`config.mk`:
```
export PLATFORM = ihp-sg13g2
export DESIGN_NAME = fetch_ctrl_flat
export DESIGN_NICKNAME = d
export VERILOG_FILES = /design/src/rtl/fetch_pkg.sv /design/src/rtl/fetch_ctrl_if.sv /design/src/rtl/fetch_ctrl.sv /design/src/flat_wrapper.sv
export SDC_FILE = /design/constraint.sdc
export NUM_CORES = 1
export LEC_CHECK = 0
export CAP_MARGIN = 20
export CORE_UTILIZATION = 45
export DETAILED_ROUTE_END_ITERATION = 8
export DONT_BUFFER_PORTS = 1
export GPL_TIMING_DRIVEN = 0
export PLACE_DENSITY = 0.61
export SETUP_SLACK_MARGIN = 0.2
export SLEW_MARGIN = 20
export SYNTH_ARGS = -nofsm -noshare
export SYNTH_HDL_FRONTEND = slang
export SYNTH_SLANG_ARGS = --single-unit
```
`constraint.sdc`:
```
create_clock -name clk -period 5.74 [get_ports clk]
set_clock_uncertainty 0.1 [all_clocks]
set_input_delay 1.435 -clock clk [delete_from_list [all_inputs] [get_ports clk]]
set_output_delay 1.435 -clock clk [all_outputs]
set_load 0.02 [all_outputs]
```
`src/rtl/fetch_pkg.sv`:
```
// Shared definitions for the fetch controller: datapath width, FSM encoding
// and the sequential PC increment.
package fetch_pkg;

  localparam int XLEN    = 32;
  localparam int PC_STEP = 4;

  typedef enum logic [1:0] {
    S_REQ  = 2'd0,
    S_WAIT = 2'd1,
    S_OUT  = 2'd2
  } state_e;

endpackage

```
`src/rtl/fetch_ctrl_if.sv`:
```
// Bundle of every fetch-side signal around the controller: PC register
// control, instruction-memory request/response, decode handshake and the
// redirect input from execute. master = controller, slave = its environment.
interface fetch_ctrl_if #(
  parameter int XLEN = fetch_pkg::XLEN
) ();

  logic [XLEN-1:0] pc;
  logic            load;
  logic            PCsrc;
  logic [XLEN-1:0] target;

  logic            imem_req_valid;
  logic            imem_req_ready;
  logic [XLEN-1:0] imem_addr;
  logic            imem_rsp_valid;
  logic [XLEN-1:0] imem_rsp_data;

  logic            instr_valid;
  logic            instr_ready;
  logic [XLEN-1:0] instr;
  logic [XLEN-1:0] instr_pc;

  logic            redirect_valid;
  logic [XLEN-1:0] redirect_pc;
  logic [XLEN-1:0] redirect_offset;

  modport master (
    input  pc,
    output load, PCsrc, target,
    output imem_req_valid, imem_addr,
    input  imem_req_ready, imem_rsp_valid, imem_rsp_data,
    output instr_valid, instr, instr_pc,
    input  instr_ready,
    input  redirect_valid, redirect_pc, redirect_offset
  );

  modport slave (
    output pc,
    input  load, PCsrc, target,
    input  imem_req_valid, imem_addr,
    output imem_req_ready, imem_rsp_valid, imem_rsp_data,
    input  instr_valid, instr, instr_pc,
    output instr_ready,
    output redirect_valid, redirect_pc, redirect_offset
  );

endinterface

```
`src/rtl/fetch_ctrl.sv`:
```
// Fetch controller: issues one instruction-memory request per PC value,
// hands the returned word to decode and steers the PC register for
// sequential fetch and for branch/jump redirects. Only one request is ever
// outstanding; a redirect during the wait marks the in-flight word as dead.
module fetch_ctrl
  import fetch_pkg::*;
(
  input  logic         clk,
  input  logic         areset,
  fetch_ctrl_if.master bus
);

  state_e          state_q, state_d;
  logic [XLEN-1:0] req_pc_q, req_pc_d;
  logic            kill_q, kill_d;
  logic [XLEN-1:0] instr_q, instr_d;
  logic [XLEN-1:0] instr_pc_q, instr_pc_d;

  logic            load_c;
  logic            pcsrc_c;
  logic [XLEN-1:0] target_c;
  logic            req_valid_c;
  logic            instr_valid_c;

  // Offset that makes PC + target land on redirect_pc + redirect_offset.
  logic [XLEN-1:0] redirect_target;
  assign redirect_target = bus.redirect_pc + bus.redirect_offset - bus.pc;

  // State and output-register update.
  always_ff @(posedge clk) begin
    if (areset) begin
      state_q    <= S_REQ;
      req_pc_q   <= '0;
      kill_q     <= 1'b0;
      instr_q    <= '0;
      instr_pc_q <= '0;
    end else begin
      state_q    <= state_d;
      req_pc_q   <= req_pc_d;
      kill_q     <= kill_d;
      instr_q    <= instr_d;
      instr_pc_q <= instr_pc_d;
    end
  end

  // Next-state and PC-control decode; redirects take priority in every state.
  always_comb begin
    state_d       = state_q;
    req_pc_d      = req_pc_q;
    kill_d        = kill_q;
    instr_d       = instr_q;
    instr_pc_d    = instr_pc_q;
    load_c        = 1'b0;
    pcsrc_c       = 1'b0;
    target_c      = '0;
    req_valid_c   = 1'b0;
    instr_valid_c = 1'b0;

    if (bus.redirect_valid) begin
      load_c   = 1'b1;
      pcsrc_c  = 1'b1;
      target_c = redirect_target;
    end

    case (state_q)
      S_REQ: begin
        req_valid_c = !bus.redirect_valid;
        if (!bus.redirect_valid && bus.imem_req_ready) begin
          // PC steps past the requested word on the accepting edge.
          load_c   = 1'b1;
          req_pc_d = bus.pc;
          state_d  = S_WAIT;
        end
      end
      S_WAIT: begin
        if (bus.redirect_valid) begin
          kill_d = 1'b1;
        end
        if (bus.imem_rsp_valid) begin
          if (kill_q || bus.redirect_valid) begin
            kill_d  = 1'b0;
            state_d = S_REQ;
          end else begin
            instr_d    = bus.imem_rsp_data;
            instr_pc_d = req_pc_q;
            state_d    = S_OUT;
          end
        end
      end
      S_OUT: begin
        instr_valid_c = 1'b1;
        if (bus.redirect_valid || bus.instr_ready) begin
          state_d = S_REQ;
        end
      end
      default: begin
        state_d = S_REQ;
      end
    endcase

    if (areset) begin
      load_c        = 1'b0;
      pcsrc_c       = 1'b0;
      target_c      = '0;
      req_valid_c   = 1'b0;
      instr_valid_c = 1'b0;
    end
  end

  assign bus.load           = load_c;
  assign bus.PCsrc          = pcsrc_c;
  assign bus.target         = target_c;
  assign bus.imem_req_valid = req_valid_c;
  assign bus.imem_addr      = bus.pc;
  assign bus.instr_valid    = instr_valid_c;
  assign bus.instr          = instr_q;
  assign bus.instr_pc       = instr_pc_q;

endmodule
```
`src/flat_wrapper.sv`:
```
// flat-port wrapper written by rule: the top's interface ports become plain ports
module fetch_ctrl_flat import fetch_pkg::*;
  (clk, areset, bus_pc, bus_load, bus_PCsrc, bus_target, bus_imem_req_valid, bus_imem_addr, bus_imem_req_ready, bus_imem_rsp_valid, bus_imem_rsp_data, bus_instr_valid, bus_instr, bus_instr_pc, bus_instr_ready, bus_redirect_valid, bus_redirect_pc, bus_redirect_offset);
  fetch_ctrl_if bus_i ();
  input  logic clk;
  input  logic areset;
  input wire logic [$bits(bus_i.pc)-1:0] bus_pc;
  output wire logic [$bits(bus_i.load)-1:0] bus_load;
  output wire logic [$bits(bus_i.PCsrc)-1:0] bus_PCsrc;
  output wire logic [$bits(bus_i.target)-1:0] bus_target;
  output wire logic [$bits(bus_i.imem_req_valid)-1:0] bus_imem_req_valid;
  output wire logic [$bits(bus_i.imem_addr)-1:0] bus_imem_addr;
  input wire logic [$bits(bus_i.imem_req_ready)-1:0] bus_imem_req_ready;
  input wire logic [$bits(bus_i.imem_rsp_valid)-1:0] bus_imem_rsp_valid;
  input wire logic [$bits(bus_i.imem_rsp_data)-1:0] bus_imem_rsp_data;
  output wire logic [$bits(bus_i.instr_valid)-1:0] bus_instr_valid;
  output wire logic [$bits(bus_i.instr)-1:0] bus_instr;
  output wire logic [$bits(bus_i.instr_pc)-1:0] bus_instr_pc;
  input wire logic [$bits(bus_i.instr_ready)-1:0] bus_instr_ready;
  input wire logic [$bits(bus_i.redirect_valid)-1:0] bus_redirect_valid;
  input wire logic [$bits(bus_i.redirect_pc)-1:0] bus_redirect_pc;
  input wire logic [$bits(bus_i.redirect_offset)-1:0] bus_redirect_offset;
  assign bus_i.pc = bus_pc;
  assign bus_load = bus_i.load;
  assign bus_PCsrc = bus_i.PCsrc;
  assign bus_target = bus_i.target;
  assign bus_imem_req_valid = bus_i.imem_req_valid;
  assign bus_imem_addr = bus_i.imem_addr;
  assign bus_i.imem_req_ready = bus_imem_req_ready;
  assign bus_i.imem_rsp_valid = bus_imem_rsp_valid;
  assign bus_i.imem_rsp_data = bus_imem_rsp_data;
  assign bus_instr_valid = bus_i.instr_valid;
  assign bus_instr = bus_i.instr;
  assign bus_instr_pc = bus_i.instr_pc;
  assign bus_i.instr_ready = bus_instr_ready;
  assign bus_i.redirect_valid = bus_redirect_valid;
  assign bus_i.redirect_pc = bus_redirect_pc;
  assign bus_i.redirect_offset = bus_redirect_offset;
  fetch_ctrl u_core (.clk(clk), .areset(areset), .bus(bus_i));
endmodule
```
==> results of run 1 <==
[power by group through the flow]
stage | registers [mW] | logic (mW) | clock network [mW]
4_1_cts | 0.960 | 0.448 | 0.645
3_5_place_dp | 0.969 | 0.438 | 0
3_3_place_gp | 0.968 | 0.429 | 0
6_report | 0.960 | 0.464 | 0.633
5_1_grt | 0.960 | 0.518 | 0.672
2_1_floorplan | 0.967 | 0.358 | 0
[cell families (layout without fill, tap and decap cells)]
group           after synthesis  in the layout  synth area share (%)
compound gates              297            297                 19.43
xor+xnor                    112            112                 10.79
buf+inv                     171            274                 8.767
flops                        99             99                 32.19
mux                           8              8                0.9634
other cells                   1             99               0.04817
simple gates                518            518                 27.81
[worst max-delay path: cells and delay by family]
| kind | cells | cell delay [ns] |
|---|---|---|
| buf+inv | 6 | 0.68 |
| compound gates | 9 | 1.08 |
| simple gates | 4 | 0.65 |
[synth_stat cells (all sizes together), types with 9 or more instances]
library cell / count
nand2: 247
a21oi: 155
buf: 132
nor2: 101
dfrbpq: 99
xnor2: 90
o21ai: 83
inv: 39
nand2b: 28
nor3: 27
and2: 26
a221oi: 24
xor2: 22
nor2b: 21
a22oi: 19
nand3: 19
a21o: 16
or2: 15
and3: 9
[state kept, by name, summed over array words and instances, names as in the netlist]
register             cells
u_core.bus.instr        32
u_core.bus.instr_pc     32
u_core.req_pc_q         32
u_core.kill_q            1
u_core.state_q           2
[cell type report]
type	count	area share [%]
Multi-Input combinational cell	935	51.98
Sequential cell	99	28.16
Buffer	132	6.436
Clock buffer	17	4.351
Tie cell	99	4.171
Timing Repair Buffer	73	3.255
Inverter	39	1.243
Clock inverter	13	0.4108
[path summary, 6_finish.rpt]
check                              end  depth (start not counted)               start  slack (ns)
setup / recovery        bus_target[21]                         19  bus_redirect_pc[5]        0.36
hold / removal           u_core.kill_q                          2       u_core.kill_q        0.19
setup reg to reg  u_core.bus.instr[31]                          9   u_core.state_q[1]        4.08
hold reg to reg          u_core.kill_q                          2       u_core.kill_q        0.19
[per-layer routing]
metal	track usage (%)	wire length, um	up-vias
Metal5	0	0	-
Metal2	23.02	18050	3568
Metal3	15.94	16160	93
Metal1	-	-	4333
Metal4	0.09285	572	0
[per-stage QoR]
| step | total power [mW] | utilization [%] |
|---|---|---|
| final | 2.056 | 52.04 |
| after global routing | 2.150 | 52.04 |
| after CTS | 2.053 | 51.38 |
| after detailed placement | 1.406 | 48.64 |
| after global placement | 1.397 | 47.68 |
| after floorplan | 1.324 | - |
[timing repair]
item                       in CTS  in global routing
pin swaps                       5                 26
setup buffers                   8                 21
resized for setup               2                 16
setup endpoints to repair       7                  9
==> out/qor.csv, run 1 <==
metric,value,unit
outcome,finished with violations,
failing checks,fanout limit,
CP required,4.20,ns
Final Hold Fails,0,
cell chain of the critical path,buf_2 -> buf_1 -> a221oi_1 -> or3_1 -> a221oi_1 -> nand2_2 -> o21ai_1 -> buf_4 -> a221oi_1 -> buf_2 -> buf_2 -> a21oi_1 -> o21ai_1 -> buf_2 -> a21oi_2 -> o21ai_1 -> a221oi_1 -> nor3_1 -> or4_1,
drt first-iter violations,346,
DIE HEIGHT,218.0,um
#FFs+latches synth,99,
io pins,266,
Internal,1.564,mW
# hold bufs at CTS,0,
# fillers,2063,
Worst Path Arrival,3.84,ns
Root Buffer,buf_8,
Non-Filler Instances,1407,
share of the synthesized area in the top cell type,32.19,%
Max VDD drop,3.820,mV
crit-path max FO,8,
Leak Pwr,1038,nW
endpoint type of the worst setup path,primary output,
share of layout cells above drive strength 1,4.833,%
Detailed Place HPWL,29.19,mm
register area share after synthesis,32.19,%
most frequent cells in the layout,"nand2_1 (245), buf_1 (172), a21oi_1 (150), nor2_1 (100)",
fin crit period,5.379,ns
reported max-cap violation count,0,
Rel. slew slack,78.23,%
Post-Synthesis Cells,1206,
part of the power in registers,46.7,%
vias in the first global route,7956,
Max H-tree Level,4,
Psw,0.4913,mW
combinational cell fraction of total power,22.6,%
total track usage,9.581,%
CTS max path bufs,2,
Hold WC Path Type,reg -> reg,
final net count,1530,
gr ovfl total,0,
TNS Setup,0,ns
multi-input logic area,8952,um2
post-layout instance area,17220,um2
dpl cells,1348,
CP max stage cell,or4_1,
routed wire length,34.78,mm
"commonest non-fill, non-tap cell in the layout",nand2_1,
post-synth cell types,36,
GP Congestion,0.5588,
fin. max-slew vios,0,
clock-pin slew on the worst setup and hold paths,0.03,ns
Tapcell Cnt,0,
crit path launch type,input pin,
Mapped Area,15070,um2
unrepaired setup endpoints after global routing,false,
syn_area_per_cell,12.49,um2
post-DR vias/cell,5.682,
Final WS setup,0.3613,ns
FF+latch area,4850,um2
initial antenna violation count,0,
final worst path period share,93.71,%
Final ANT Viol Nets,0,
global-route wire length before repair,53.38,mm
drt drc,0,
initial cell density of the core,45.53,%
max-fanout violation count,1,
clock buffer count from CTS,17,
Clock power frac,30.8,%
post-place setup slack,-0.08672,ns
antenna fix cells,0,
Die X,218.0,um
sw frac,23.89,%
Synth Warn #,1,
Core Rows,48,
IO buf count,0,
Final Setup Violations,0,
P per Cell Area,119.4,nW/um2
clock tree from TritonCTS,built,
DR WL/cell,24.72,um
CTS sink cnt,99,
worst-case hold slack,0.1879,ns
peak per-stage delay on the critical path,0.29,ns
Post-DP Area,16100,um2
"Top FF cell, synth",dfrbpq_1,
Max Fclk,185.9,MHz
DRT Pass-1 Iters,4,
Worst-Skew Late Latency,0.30,ns
"area leader, netlist",dfrbpq_1,
Vias,7994,
largest net degree at the start of global routing,17,
kind of critical path,in -> out,
core area,33090,um2
die area,47520,um2
synth top area cells,"dfrbpq_1 (32%), nand2_1 (12%), a21oi_1 (9.2%), xnor2_1 (8.7%), buf_1 (5.3%)",
area grow syn2layout,14.32,%
Worst Tran Pin Value,0.5458,ns
No activity file was read; power rests on OpenSTA's default activity.
==> run 2, diff against run 1 <==
--- a/config.mk
+++ b/config.mk
@@ -7,6 +7,7 @@
 export LEC_CHECK = 0
 export CAP_MARGIN = 20
 export CORE_UTILIZATION = 45
+export CTS_BUF_LIST = sg13g2_buf_8
 export DETAILED_ROUTE_END_ITERATION = 8
 export DONT_BUFFER_PORTS = 1
 export GPL_TIMING_DRIVEN = 0
==> run 2 against run 1 <==
Compared with the run above: the run still ends with fanout limit unresolved; die area unchanged; non-clock buffer count unchanged; worst setup slack worse by 0.0068 ns; hold slack better by 0.00089 ns; power down 11%; global-route usage about the same; sequential cell count unchanged; maximum frequency down 0.13%; critical path depth unchanged; largest cell class unchanged; highest routed layer unchanged.
==> out/qor.csv, run 2 (synthesis results as in run 1) <==
metric,value,unit
outcome,finished with violations,
failing checks,fanout limit,
Core Rows,48,
DIE HEIGHT,218.0,um
kind of critical path,in -> out,
most frequent cells in the layout,"nand2_1 (245), buf_1 (172), a21oi_1 (150), nor2_1 (100)",
routed wire length,34.82,mm
initial antenna violation count,0,
Final Setup Violations,0,
gr ovfl total,0,
Tot Pwr,1.822,mW
DR WL/cell,24.75,um
Final Hold Fails,0,
# hold bufs at CTS,0,
crit path launch type,input pin,
global-route wire length before repair,53.38,mm
clock tree from TritonCTS,built,
fin. max-slew vios,0,
CTS sink cnt,99,
TNS Setup,0,ns
clock-pin slew on the worst setup and hold paths,0.03,ns
P per Cell Area,107.9,nW/um2
drt first-iter violations,346,
initial cell density of the core,45.53,%
post-place setup slack,-0.08672,ns
max-fanout violation count,1,
IO buf count,0,
die area,47520,um2
drt drc,0,
Detailed Place HPWL,29.19,mm
CP max stage cell,or4_1,
Final ANT Viol Nets,0,
Max VDD drop,3.663,mV
post-DR vias/cell,5.685,
Post-DP Area,16100,um2
CP required,4.20,ns
area grow syn2layout,12.01,%
Die X,218.0,um
unrepaired setup endpoints after global routing,false,
cell family with most CP delay,compound AO/OA/AOI/OAI gates,
final worst path period share,93.83,%
core area,33090,um2
fin crit period,5.386,ns
Worst-Skew Late Latency,0.23,ns
endpoint type of the worst setup path,primary output,
antenna fix cells,0,
CP Launch Point,bus_redirect_pc[5],
DRT Pass-1 Iters,4,
peak per-stage delay on the critical path,0.29,ns
worst-case hold slack,0.1888,ns
Worst Path Arrival,3.85,ns
Hold WC Path Type,reg -> reg,
RR Startpoint,u_core.state_q[1],
Final WS setup,0.3544,ns
total track usage,9.599,%
Max H-tree Level,4,
hold path startpoint,u_core.kill_q,
Root Buffer,buf_8,
Vias,7999,
largest net degree at the start of global routing,17,
cell chain of the critical path,buf_2 -> buf_1 -> a221oi_1 -> or3_1 -> a221oi_1 -> nand2_2 -> o21ai_1 -> buf_4 -> a221oi_1 -> buf_2 -> buf_2 -> a21oi_1 -> o21ai_1 -> buf_2 -> a21oi_2 -> o21ai_1 -> a221oi_1 -> nor3_1 -> or4_1,
# fillers,2090,
CP bufs+invs,6,
share of layout cells above drive strength 1,4.833,%
final net count,1530,
Max Fclk,185.7,MHz
post-layout instance area,16880,um2
reported max-cap violation count,0,
io pins,266,
vias in the first global route,7982,
Rel. slew slack,77.97,%
GP Congestion,0.5588,
Leak Pwr,1050,nW
Tapcell Cnt,0,
"commonest non-fill, non-tap cell in the layout",nand2_1,
crit-path max FO,8,
CTS max path bufs,2,
clock buffer count from CTS,17,
Worst Tran Pin Value,0.5525,ns
run 2: cell count changes in the layout (fill, tap and decap cells not counted):
cell / previous run / this run
buf_8: 5 / 21
buf_16: 17 / 1
run 2: per-stage QoR:
stage               util [%]  instances
finish                 50.99       1407
global route           50.99       1407
CTS                    50.32       1386
detailed placement     48.64       1348
global placement       47.68       1304
floorplan                  -       1304
run 2: final timing paths:
kind | depth (start not counted) | slack (ns) | endpoint
worst min-delay path | 2 | 0.19 | u_core.kill_q
worst min register to register | 2 | 0.19 | u_core.kill_q
worst max-delay path | 19 | 0.35 | bus_target[21]
worst max register to register | 9 | 4.09 | u_core.bus.instr[31]
run 2: final cells by class:
cell class              count  area [um2]  area share, %
clock inverters            13       70.76         0.4193
tie cells                  99       718.5          4.258
clock buffers              17       401.0          2.376
inverters                  39       214.1          1.269
repair buffers             73       560.7          3.322
plain buffers             132        1109          6.569
multi-input cells         935        8952          53.05
flip-flops and latches     99        4850          28.74
run 2: power by group:
| group | internal (mW) | total (mW) | switching (mW) |
|---|---|---|---|
| clock | 0.223 | 0.399 | 0.175 |
| combinational | 0.188 | 0.464 | 0.276 |
| sequential | 0.952 | 0.959 | 0.00732 |
| total | 1.36 | 1.82 | 0.458 |
run 2: timing repair:
item	in CTS	in global routing
gates resized for setup	2	16
gates cloned	0	0
setup endpoints to repair	7	9
pin swaps	5	26
setup buffers	8	21
run 2: layer usage:
metal   up-vias  wire (um)  GRT usage (%)
Metal1     4330          -              -
Metal2     3573      18210          23.18
Metal3       96      16050          15.88
Metal4        0        561        0.09285
Metal5        -          0              0
run 2: tightest hold or removal path: stages, from the launching register on:
cell      delay [ns]
dfrbpq_1        0.18
a21oi_1         0.04
nor2b_1         0.03
